File: config.mk
export PLATFORM = asap7
export DESIGN_NAME = shifter
export DESIGN_NICKNAME = d
export VERILOG_FILES = /design/src/rtl/shifter.sv
export SDC_FILE = /design/constraint.sdc
export NUM_CORES = 1
export LEC_CHECK = 0
export BUFFER_PORTS_ARGS = -buffer_cell BUFx2_ASAP7_75t_R
export CORE_AREA = 1 1 17.2 17.4
export CORNER = WC
export CTS_BUF_LIST = BUFx4_ASAP7_75t_R BUFx8_ASAP7_75t_R
export CTS_CLUSTER_SIZE = 30
export DETAILED_ROUTE_END_ITERATION = 6
export DIE_AREA = 0 0 18.2 18.4
export PLACE_DENSITY_LB_ADDON = 0.05
export SLEW_MARGIN = 40
export SYNTH_ARGS = -nofsm -noshare
export SYNTH_HDL_FRONTEND = slang
export SYNTH_SLANG_ARGS = --single-unit
File: constraint.sdc
# times in ps, capacitances in fF
create_clock -name clk -period 470 [get_ports clk]
set_input_delay 23.5 -clock clk [delete_from_list [all_inputs] [get_ports clk]]
set_output_delay 23.5 -clock clk [all_outputs]
set_load 1 [all_outputs]
File: src/rtl/shifter.sv
// 32-bit registered barrel shifter (SRL/SRA/SLL/ROR) with a one-cycle result register.
// The combinational core is a 5-stage right log-shifter; left shifts reuse it by bit reversal.
module shifter #(
   parameter int WIDTH   = 32,
   parameter int SHAMT_W = 5
) (
   input  logic               clk,
   input  logic               rst_n,
   input  logic [WIDTH-1:0]   in,
   input  logic [1:0]         shiftop,
   input  logic [SHAMT_W-1:0] shiftamt,
   input  logic               valid_in,
   output logic [WIDTH-1:0]   result,
   output logic               valid_out
);

   typedef enum logic [1:0] {
      OP_SRL = 2'b00,
      OP_SRA = 2'b01,
      OP_SLL = 2'b10,
      OP_ROR = 2'b11
   } shift_op_e;

   function automatic logic [WIDTH-1:0] bit_reverse(input logic [WIDTH-1:0] x);
      logic [WIDTH-1:0] r;
      r = '0;
      for (int i = 0; i < WIDTH; i++) r[i] = x[WIDTH-1-i];
      return r;
   endfunction

   shift_op_e        op;
   logic             is_left;
   logic             is_ror;
   logic             fill;
   logic [WIDTH-1:0] stage [0:SHAMT_W];
   logic [WIDTH-1:0] shifted;
   logic [WIDTH-1:0] result_d, result_q;
   logic             valid_d, valid_q;

   assign op      = shift_op_e'(shiftop);
   assign is_left = (op == OP_SLL);
   assign is_ror  = (op == OP_ROR);
   // Only SRA fills with the sign bit; ROR wraps instead of filling.
   assign fill    = (op == OP_SRA) ? in[WIDTH-1] : 1'b0;

   assign stage[0] = is_left ? bit_reverse(in) : in;

   for (genvar k = 0; k < SHAMT_W; k++) begin : g_stage
      localparam int S = 1 << k;
      always_comb begin
         // NOTE: every path assigns stage[k+1]; a missing default here would infer a latch.
         stage[k+1] = stage[k];
         if (shiftamt[k]) begin
            if (is_ror) stage[k+1] = {stage[k][S-1:0], stage[k][WIDTH-1:S]};
            else        stage[k+1] = {{S{fill}}, stage[k][WIDTH-1:S]};
         end
      end
   end

   assign shifted  = is_left ? bit_reverse(stage[SHAMT_W]) : stage[SHAMT_W];
   assign result_d = valid_in ? shifted : result_q;
   assign valid_d  = valid_in;

   always_ff @(posedge clk or negedge rst_n) begin
      // NOTE: state registers use non-blocking assignment so every flop samples pre-edge values.
      if (!rst_n) begin
         result_q <= '0;
         valid_q  <= 1'b0;
      end else begin
         result_q <= result_d;
         valid_q  <= valid_d;
      end
   end

   assign result    = result_q;
   assign valid_out = valid_q;

endmodule

# Word-level counts from Yosys, hierarchy flattened
# Cells that the tools add are included.
[op_classes]
n_addsub = 0
multipliers = 0
div = 0
n_lt_le_gt_ge = 0
eq_ne = 3
n_shift = 0
n_mux = 13
n_bitwise = 0
n_reduce_logical = 0
[op_table]
columns = ["op", "n"]
rows = [
  ["32-bit two-way mux", 12],
  ["2-bit == test (second input constant)", 2],
  ["2-bit by 1-bit == test with 1-bit output (second input constant)", 1],
  ["1-bit two-way mux", 1],
]
[word_totals]
reg_bits = 33
latch_bits = 0
ramBits = 0
rom_bits = 0
in_bits = 42
output_inout_bits = 33
word_cells = 18
mem_count = 0

# Depth between registers and ports, before layout
# Gate-level depths: netlist of run 1.
[depth]
ltp_word = 13
ltp_mapped = 11
mapped_depth_nobuf = 8

# Worst setup path before layout of run 1
# No wires, ideal clock.
[synth_timing]
path_kind = "input to register"
from = "in shiftop[1]"
to = "reg result_q[29] (netlist: result[29])"
setup_ps = 13.8
arrival_ps = 478.2
required_time_ps = 456.2
setup_slack_ps = -22.0
stages = 10
n_path_buf = 2
cell_sequence = "BUFx6f > INVx4 > BUFx12f > OA211x2 > OR4x1 > OA222x2 > OA211x2 > AO221x1 > OA211x2 > AO222x2"
[synth_between]
elab_chain_cells = 13
elab_cells_between_ends = 16
cone_classes = "3 x eq/ne; 13 x mux"
[synth_lines]
columns = ["element", "line", "source"]
rows = [
  ["start, declared", "10", "input logic [1:0] shiftop,"],
  ["2-bit == test", "41", "assign is_left = (op == OP_SLL);"],
  ["32-bit two-way mux", "46", "assign stage[0] = is_left ? bit_reverse(in) : in;"],
  ["32-bit two-way mux", "54", "if (is_ror) stage[k+1] = {stage[k][S-1:0], stage[k][WIDTH-1:S]};"],
  ["32-bit two-way mux", "53", "if (shiftamt[k]) begin"],
  ["32-bit two-way mux", "54", ""],
  ["32-bit two-way mux", "53", ""],
  ["32-bit two-way mux", "54", ""],
  ["32-bit two-way mux", "53", ""],
  ["32-bit two-way mux", "54", ""],
  ["32-bit two-way mux", "53", ""],
  ["32-bit two-way mux", "54", ""],
  ["32-bit two-way mux", "53", ""],
  ["32-bit two-way mux *", "60", "assign shifted = is_left ? bit_reverse(stage[SHAMT_W]) : stage[SHAMT_W];"],
  ["end signal, assigned", "70", "result_q <= result_d;"],
  ["end, declared", "37", "logic [WIDTH-1:0] result_d, result_q;"],
]
# Every way passes the cells marked *; elsewhere a longest branch is shown, timed or not.
# A chain may end at the register's enable or synchronous reset.

# Worst setup path after layout of run 1
[layout_timing]
from = "in shiftamt[1]"
to = "reg result_q[24] (netlist: result[24])"
[layout_between]
elab_chain_cells = 8
[layout_lines]
columns = ["element", "line", "source"]
rows = [
  ["start, declared", "11", "input logic [SHAMT_W-1:0] shiftamt,"],
  ["32-bit two-way mux *", "53", ""],
  ["32-bit two-way mux", "54", ""],
  ["32-bit two-way mux *", "53", ""],
  ["32-bit two-way mux", "54", ""],
  ["32-bit two-way mux *", "53", ""],
  ["32-bit two-way mux", "54", ""],
  ["32-bit two-way mux *", "53", ""],
  ["32-bit two-way mux *", "60", ""],
]
# Marks and branches as above.

==> summary.txt, run 1 <==
Power and ir drop
  – Clock power frac: 0.155
  – Sw Pwr: 115.3 uW
  – Leak pwr: about 0.95 uW
  – Power density over cell area: 3278 nW/um^2
  – Max IR drop VDD: around 1.6 mV
  – Combinational power share: 0.610
  – Total power: 300.4 uW
  – Switching Fraction: 0.3838
  – P_int: approximately 180 uW
  – Seq pwr share: 0.234

Place
  – Final Wtd Congestion: about 0.59
  – DP HPWL: approximately 2100 microns
  – IO Port Bufs: between 70 and 80

Floorplan
  – Site Rows: 60
  – Initial Util: 0.2939
  – Chip height: 18.40 microns
  – Die width: 18.20 microns
  – Die area: 334.9 sq um
  – Core area: about 260 sq um
  – Io pins: 75

Synth
  – Area leader, netlist: DFFASRHQNx1
  – Post-synth top area share: 0.1627
  – Post-synthesis compound-gate area fraction: 0.4622
  – Synth warn: 1
  – Adder-cell area share of the yosys netlist: 0
  – Fraction of the mapped netlist area in simple logic gates: 0.2737
  – Largest family of logic cells by synthesized area: compound AO/OA/AOI/OAI gates
  – Post-synth top cells: BUFx2 (67), OA211x2 (59), AO21x1 (55)
  – Synth area leaders: DFFASRHQNx1 (16%), OA211x2 (9.0%), AO221x1 (7.0%), BUFx2 (6.4%), AO21x1 (6.3%)
  – Post-Synthesis Cells: around 660
  – Sequential fraction of the synthesis area: 0.1627
  – Synth Register Bits: 33
  – Most used DFF post-synth: DFFASRHQNx1
  – Unique masters post-synth: 36
  – Post-synthesis xor/xnor area fraction: 0
  – Mean post-synth cell area: between 0.1 and 0.15 sq um
  – Async S/R FF share, synth: 1.000
  – Top-count cell post-synth: BUFx2
  – Mapped cell area: 76.88 sq um

Timing
  – Unrepaired setup endpoints after global routing: no
  – Clock skew: 0 ps
  – Fin Hold WS: roughly 3.6 ps
  – Min cycle time layout: between 400 and 500 ps
  – Final hold vios: 0
  – Slew @ Worst Pin: about 150 ps
  – Final setup vio count: 0
  – Fmax: ~2200 MHz
  – Period Utilization, post-route: 0.9769
  – Relative slew slack: 0.5216
  – Slew Limit Fails: 0

Final layout
  – Area of the multi-input gates: 56.57 sq um
  – Layout net count: 846
  – Filler cells: 1386
  – Share of layout cells above drive strength 1: 0.5143
  – N_diodes: 0
  – Area delta synth->final: 19.21%
  – Register area: roughly 13 sq um

Worst setup path
  – Worst Path Buf+Inv: 3
  – CP max stage cell: OR4x1
  – CP max stage delay: ~77 ps
  – Critical Path Most Common Cell: OA211x2
  – Top delay family on crit path: compound AO/OA/AOI/OAI gates
  – Required time worst endpoint: around 540 ps
  – CP Data Arrival Time: approximately 530 ps
  – Crit-path cells: BUFx2 > INVx2 > BUFx6f > OA211x2 > OR4x1 > OA222x2 > OA211x2 > AO221x1 > OA211x2 > AO222x2
  – Critical path class: input port to flop
  – Crit end category: flop
  – Worst Path Max Fanout: 12
  – Critical path startpoint category: input port

Drt
  – M4 wire len: roughly 180 microns
  – Via/cell ratio: ~8.4
  – Routed WL per cell: 2.844 microns
  – M3 WL: ~1300 microns
  – Final wirelength: 2631 microns
  – DRC Markers: 0
  – Final ANT Viol Nets: 0
  – M2 Wirelength: 1091 microns
  – Total number of vias: around 7.7k
  – Drt initial violations: around 210
  – Pre-antenna DRT Iters: 5

Clocking
  – Reg clk slew, reported paths: around 31 ps
  – CTS Buffer Depth: 2
  – Latest clock arrival within the worst-skew pair: roughly 80 ps
  – CTS tree: done
  – CTS HTree Levels: 2
  – # clock sinks: 33
  – Post-CTS Resized: 0
  – Root buffer cell: BUFx4
  – Setup repair bufs after CTS: 0
  – Total CTS buffers: 5

Global routing
  – GR Util All Layers: 0.09177
  – GRT M4 Usage: 0.01373
  – M2 Usage GRT: 0.2228
  – Largest net degree at the start of global routing: 39
  – Grt peak-use layer: M2
  – Total gr overflow: 0
  – M3 Use GR: 0.1907
  – Vias in the first global route: 6946
  – First-pass GRT wire length: 3933 microns

Flow run
  – Max-Cap Viols: 0

Outcome
  – Status: completed

Worst hold path
  – Hold Path Class: input port to asynchronous set/reset pin
-- final timing paths --
kind	startpoint	end	slack (ps)	cells after the start
min in group clk	valid_in	valid_out	5	2
max reg2reg	result[21]	result[21]	269	3
max	shiftamt[1]	result[24]	11	10
min reg2reg	result[14]	result[14]	111	2
max in group asynchronous	rst_n	result[18]	425	3
min	rst_n	result[12]	4	3
-- layout make-up --
cell class | instances | share of cell area
clock buffers | 7 | 0.008591
multi-input cells | 510 | 0.6172
clock inverters | 1 | 0.0007954
flip-flops and latches | 33 | 0.1365
inverters | 42 | 0.02116
well taps | 120 | 0.03818
repair buffers | 179 | 0.1618
tie cells | 33 | 0.01575
-- sequential cells by signal, summed over array words and instances (netlist names) --
name and flops:
valid_out 1, result 32
-- per-layer routing --
| layer | share of wire | vias to the layer above |
|---|---|---|
| M6 | 0 | 0 |
| M4 | 0.069 | 50 |
| M5 | 0.021 | 0 |
| M1 | - | 2893 |
| M3 | 0.50 | 438 |
| M2 | 0.41 | 4359 |
| M7 | 0 | - |
-- repair_timing --
action / in CTS / in global routing
hold buffers: 3 / 0
endpoints found under the hold margin: 34 / 0
setup endpoints to repair: 0 / 0
-- layout by cell type (no fill, tap or decap), types with 4 or more instances in the layout --
cell type / Yosys / layout
AND3x1: 35 / 35
AO22x1: 34 / 34
BUFx4: 0 / 6
BUFx3: 5 / 27
OA22x2: 13 / 13
OR4x1: 26 / 26
AO211x2: 7 / 7
INVx1: 39 / 39
NOR2x1: 8 / 8
BUFx2: 67 / 133
AO221x1: 37 / 37
AO21x1: 55 / 55
AND4x1: 43 / 43
AND2x2: 50 / 50
OR3x1: 17 / 17
AO32x1: 13 / 13
DFFASRHQNx1: 33 / 33
AO222x2: 4 / 4
OA21x2: 37 / 37
OR2x2: 31 / 31
TIEHIx1: 1 / 33
OA211x2: 59 / 59
OA222x2: 17 / 17
NAND2x1: 10 / 10
BUFx6f: 1 / 19
-- cells by family after synthesis --
group	count (synthesis)
AO/OA/AOI/OAI	284
buffers and inverters	117
flip-flops	33
other	1
AND/OR/NAND/NOR	226
-- worst min-delay path, stage by stage --
cell	delay, ps
BUFx2	19
BUFx3	21
BUFx3	70
-- power by group through the flow --
stage | clock network (uW) | registers, uW | logic, uW
after floorplan | 0 | 71.5 | 130
after global placement | 0 | 71.9 | 182
after detailed placement | 0 | 71.9 | 183
after CTS | 47.7 | 70.5 | 183
after global routing | 50.0 | 70.9 | 192
final | 46.6 | 70.4 | 183
-- metrics by stage --
step | cell area [sq um] | instances | setup slack (ps) | util | setup TNS (ps)
2_1_floorplan | 78.56 | 693 | -15.43 | - | -55.65
3_3_place_gp | 90.54 | 914 | -69.79 | 0.3462 | -1729
3_5_place_dp | 90.56 | 914 | -73.36 | 0.3462 | -1777
4_1_cts | 91.64 | 925 | 15.10 | 0.3503 | 0
5_1_grt | 91.65 | 925 | 6.657 | 0.3504 | 0
6_report | 91.65 | 925 | 10.86 | 0.3504 | 0
No activity file was read; power rests on OpenSTA's default activity.
==> run 2, diff against run 1 <==
PLACE_DENSITY = 0.55   (was not set)
PLACE_DENSITY_LB_ADDON = not set   (was 0.05)
==> run 2 against run 1 <==
Compared with the run above:
- worst hold slack worse by 3.4 ps
- global-route usage is 1.1 points lower
- largest power group unchanged
- routed wire length is 10% lower
- highest routed layer is now M6
==> summary.txt, run 2 (synthesized netlist as in run 1, its figures left out) <==
Power and ir drop
  – Leak pwr: approximately 0.94 uW
  – Power density over cell area: 3195 nW/um^2
  – Max IR drop VDD: 1.913 mV
  – Total power: ~290 uW

Drt
  – Final wirelength: about 2400 microns
  – Routed WL per cell: 2.574 microns
  – Via/cell ratio: between 8 and 9
  – DRC Markers: 0
  – Final ANT Viol Nets: 0
  – Total number of vias: around 7.7k
  – Pre-antenna DRT Iters: 4
  – Drt initial violations: roughly 330

Worst setup path
  – Crit end category: flop
  – Crit-path cells: BUFx2 > INVx2 > BUFx6f > OA211x2 > OR4x1 > OR2x2 > OA211x2 > AO221x1 > OA211x2 > AO222x2
  – CP max stage delay: just over 70 ps
  – Critical path class: input port to flop
  – Critical path startpoint category: input port
  – Critical Path Most Common Cell: OA211x2
  – CP max stage cell: OR4x1
  – CP Data Arrival Time: about 530 ps
  – Worst Path Max Fanout: 22
  – Required time worst endpoint: about 540 ps

Floorplan
  – Die width: 18.20 microns
  – Io pins: between 70 and 80
  – Core area: roughly 260 sq um
  – Initial Util: 0.2939
  – Chip height: between 15 and 20 microns
  – Site Rows: 60
  – Die area: between 300 and 400 sq um

Timing
  – Setup slack after layout: between 10 and 15 ps
  – Clock skew: 0 ps
  – Relative slew slack: 0.4844
  – Final setup vio count: 0
  – Period Utilization, post-route: 0.9698
  – Final hold vios: 0
  – Fmax: roughly 2200 MHz
  – Slew @ Worst Pin: between 150 and 200 ps
  – Min cycle time layout: between 400 and 500 ps
  – Unrepaired setup endpoints after global routing: no
  – Slew Limit Fails: 0

Global routing
  – Vias in the first global route: about 6.5k
  – First-pass GRT wire length: 3524 microns
  – GR Util All Layers: 0.08123
  – Largest net degree at the start of global routing: 35
  – Total gr overflow: 0

Clocking
  – CTS Buffer Depth: 2
  – Total CTS buffers: 5
  – Reg clk slew, reported paths: between 30 and 40 ps
  – CTS HTree Levels: 2
  – Root buffer cell: BUFx4
  – Latest clock arrival within the worst-skew pair: 81 ps
  – Post-CTS Resized: 0
  – # clock sinks: 33
  – CTS tree: done

Final layout
  – Non-Filler Instances: 918
  – N_diodes: 0
  – Filler cells: around 1.3k
  – Commonest cells after routing, fill and taps aside: BUFx2 (130), OA211x2 (59), AO21x1 (55)
  – Final Util: 0.3483
  – Area delta synth->final: 18.51%
  – Layout net count: roughly 840
  – Share of layout cells above drive strength 1: 0.5100
  – Commonest non-fill, non-tap cell in the layout: BUFx2
  – Max FFs per register: 32

Outcome
  – Status: completed

Place
  – IO Port Bufs: between 70 and 80
  – Pre-CTS WS: -66.36 ps
  – Post-Place Cells: just over 900
  – DP HPWL: between 1500 and 2000 microns
  – Final Wtd Congestion: 0.6292

Flow run
  – Max-Cap Viols: 0

Worst hold path
  – Hold Path Class: input port to asynchronous set/reset pin
-- run 2: cell types whose count changed in the layout (fill, tap and decap cells not counted), sizes merged --
cell  delta
BUF      -9
INV      +2
-- run 2: final timing paths --
kind / startpoint / end / slack, ps / cells past startpoint
max: shiftamt[1] / result[7] / 14 / 10
min: rst_n / valid_out / 0.2 / 3
max reg2reg: result[4] / result[4] / 268 / 3
min reg2reg: result[23] / result[23] / 111 / 2
max in group asynchronous: rst_n / result[14] / 426 / 3
min in group clk: valid_in / valid_out / 4 / 2
-- run 2: metrics by stage --
stage,hold WS (ps),instance area (sq um),TNS [ps]
after floorplan,-4.748,78.56,-55.65
after global placement,71.49,90.15,-1601
after detailed placement,53.24,90.16,-1726
after CTS,3.612,91.10,0
after global routing,0.3623,91.11,0
final,0.2142,91.11,0
-- run 2: timing repair --
action                                  CTS  global route
endpoints found under the setup margin    0             0
hold buffers                              3             0
setup buffers                             0             0
hold endpoints to repair                 34             0
-- run 2: worst max-delay path, delay by kind of cell --
family | cells | cell delay (ps)
buffers and inverters | 3 | 91
AO/OA/AOI/OAI | 5 | 294
AND/OR/NAND/NOR | 2 | 112
-- run 2: layer usage --
layer  vias to the layer above  track usage  routed length (microns)
M1                        2879            -                        -
M2                        4167       0.2121                      944
M3                         577       0.1557                     1112
M4                          32      0.01538                      275
M5                           2      0.01279                       30
M6                           0            0                        1
M7                           -            0                        0
-- run 2: layout make-up --
type | instances | area, sq um | share of cell area
Clock inverter | 3 | 0.2041 | 0.002240
Timing Repair Buffer | 172 | 14.43 | 0.1584
Tap cell | 120 | 3.499 | 0.03841
Multi-Input combinational cell | 510 | 56.57 | 0.6209
Clock buffer | 5 | 0.5103 | 0.005601
Tie cell | 33 | 1.443 | 0.01584
Sequential cell | 33 | 12.51 | 0.1373
Inverter | 42 | 1.939 | 0.02128
-- run 2: where the power goes --
group / internal (uW) / total [uW] / switching, uW
clock: 16.7 / 39.7 / 23.0
sequential: 67.0 / 70.4 / 3.35
combinational: 92.4 / 181 / 87.8
==> run 3, diff against run 2 <==
PLACE_DENSITY = 0.53   (was 0.55)
clock period = 550 ps   (was 470 ps; I/O delays follow)
==> run 3 against run 2 <==
Compared with the run above:
- non-clock buffer count fell by 40
- via count decreased by 1.0%
- final cell count fell by 4.5%
- count of clock-buffer cells in the layout increased by 2
- routed wire length increased by 0.21%
- global-route usage about the same
- largest power group unchanged
- sequential power shrank 14%
- register-to-register slack gained 82 ps
- worst hold slack improved by 8.0 ps
- critical path type unchanged
- sequential share of layout area grew 0.54 points
==> summary.txt, run 3 (synthesized netlist as in run 1, its figures left out) <==
Floorplan
  – Core area: about 260 sq um
  – Site Rows: 60
  – Die area: roughly 330 sq um
  – Die width: 18.20 microns
  – Initial Util: 0.2939
  – Io pins: between 70 and 80
  – Chip height: roughly 18 microns

Final layout
  – Commonest non-fill, non-tap cell in the layout: BUFx2
  – Share of layout cells above drive strength 1: 0.4835
  – N_diodes: 0
  – Layout net count: between 700 and 800
  – Commonest cells after routing, fill and taps aside: BUFx2 (105), OA211x2 (59), AO21x1 (55)
  – Area delta synth->final: 14.02%
  – Max FFs per register: 32
  – Final Util: 0.3351

Global routing
  – Vias in the first global route: between 6k and 7k
  – First-pass GRT wire length: about 3600 microns
  – GR Util All Layers: 0.08151
  – Largest net degree at the start of global routing: 38
  – Total gr overflow: 0

Worst setup path
  – Crit-path cells: BUFx3 > INVx4 > BUFx3 > OA211x2 > OR4x1 > AO22x1 > OR2x2 > AO221x1 > OA211x2 > AO222x2
  – RR Endpoint: result[15]
  – CP Data Arrival Time: about 530 ps
  – Cells on worst reg2reg path: 3
  – CP max stage delay: around 76 ps
  – Setup crit start: shiftop[1]
  – Worst Path Max Fanout: 37
  – Required time worst endpoint: 619 ps
  – CP max stage cell: OR4x1
  – Crit Reg-Reg Startpoint: result[15]
  – Crit end category: flop
  – Worst Path Buf+Inv: 3
  – Critical path class: input port to flop
  – Top delay family on crit path: compound AO/OA/AOI/OAI gates
  – Critical path startpoint category: input port
  – Reg2reg setup slack: 350 ps

Timing
  – Slew @ Worst Pin: ~160 ps
  – Final hold vios: 0
  – Fmax: ~2100 MHz
  – Slew Limit Fails: 0
  – Final setup vio count: 0
  – Min cycle time layout: around 470 ps
  – Fin Hold WS: slightly above 8 ps
  – Period Utilization, post-route: 0.8461
  – Final TNS setup: 0 ps
  – Unrepaired setup endpoints after global routing: no
  – Clock skew: 0 ps
  – Relative slew slack: 0.4984

Clocking
  – CTS tree: done
  – # clock sinks: 33
  – Root buffer cell: BUFx4
  – Setup repair bufs after CTS: 0
  – CTS HTree Levels: 2
  – Reg clk slew, reported paths: between 30 and 40 ps
  – Latest clock arrival within the worst-skew pair: 79 ps
  – Total CTS buffers: 5
  – Post-CTS Resized: 0
  – CTS Buffer Depth: 2
  – Hold-fix buffers at CTS: 3

Place
  – DP HPWL: 1841 microns
  – IO Port Bufs: 74
  – Final Wtd Congestion: between 0.6 and 0.7

Drt
  – DRC Markers: 0
  – Routed WL per cell: between 2 and 3 microns
  – Final wirelength: around 2400 microns
  – M3 WL: 1107 microns
  – Drt initial violations: roughly 300
  – Via/cell ratio: a little under 9
  – M4 wire len: roughly 290 microns
  – Pre-antenna DRT Iters: 4
  – Total number of vias: about 7.6k
  – M2 Wirelength: between 900 and 1000 microns
  – Final ANT Viol Nets: 0

Worst hold path
  – Hold Path Class: input port to asynchronous set/reset pin

Outcome
  – Status: completed

Power and ir drop
  – Power density over cell area: 2823 nW/um^2
  – Max IR drop VDD: 1.841 mV
  – Leak pwr: approximately 0.9 uW

Flow run
  – Max-Cap Viols: 0
-- run 3: cell count changes in the layout (fill, tap and decap cells not counted), sizes merged --
cell / previous run / this run
BUF: 177 / 139
INV: 45 / 42
-- run 3: layout make-up --
class	instances	area [sq um]
multi-input combinational	510	56.57
tie	33	1.443
fill	1347	173.9
timing repair buffer	132	10.92
sequential	33	12.51
clock buffer	7	0.7873
tap	120	3.499
inverter	42	1.925
-- run 3: per-stage QoR --
stage / cell area [sq um] / setup slack, ps / power (uW) / std cells
after floorplan: 78.28 / 54.04 / 172.0 / 693
after global placement: 86.62 / 15.85 / 210.6 / 867
after detailed placement: 86.63 / 11.73 / 210.7 / 867
after CTS: 87.64 / 96.02 / 248.2 / 877
after global routing: 87.66 / 82.14 / 258.0 / 877
final: 87.66 / 84.64 / 247.5 / 877
-- run 3: layer usage --
layer,track usage,vias up,share of wire
M4,0.01704,40,0.12
M5,0.01207,0,0.017
M1,-,2798,-
M2,0.2125,4152,0.39
M7,0,-,0
M6,0,0,0
M3,0.1559,589,0.47
-- run 3: worst reg2reg max path, stage by stage (launching register included) --
cell	delay, ps
DFFASRHQNx1	88
INVx1	25
AO32x1	38
AO21x1	25
-- run 3: report_power, final --
| part | switching [uW] | internal [uW] |
|---|---|---|
| logic | 74.0 | 75.3 |
| registers | 2.81 | 57.3 |
| clock network | 17.1 | 20.1 |
-- run 3: worst max path at each step --
stage / end / slack [ps] / cells after the start
floorplan: result[29] / 54 / 10
global placement: result[7] / 16 / 10
detailed placement: result[7] / 12 / 10
CTS: result[7] / 96 / 10
global route: result[7] / 82 / 10
finish: result[29] / 85 / 10
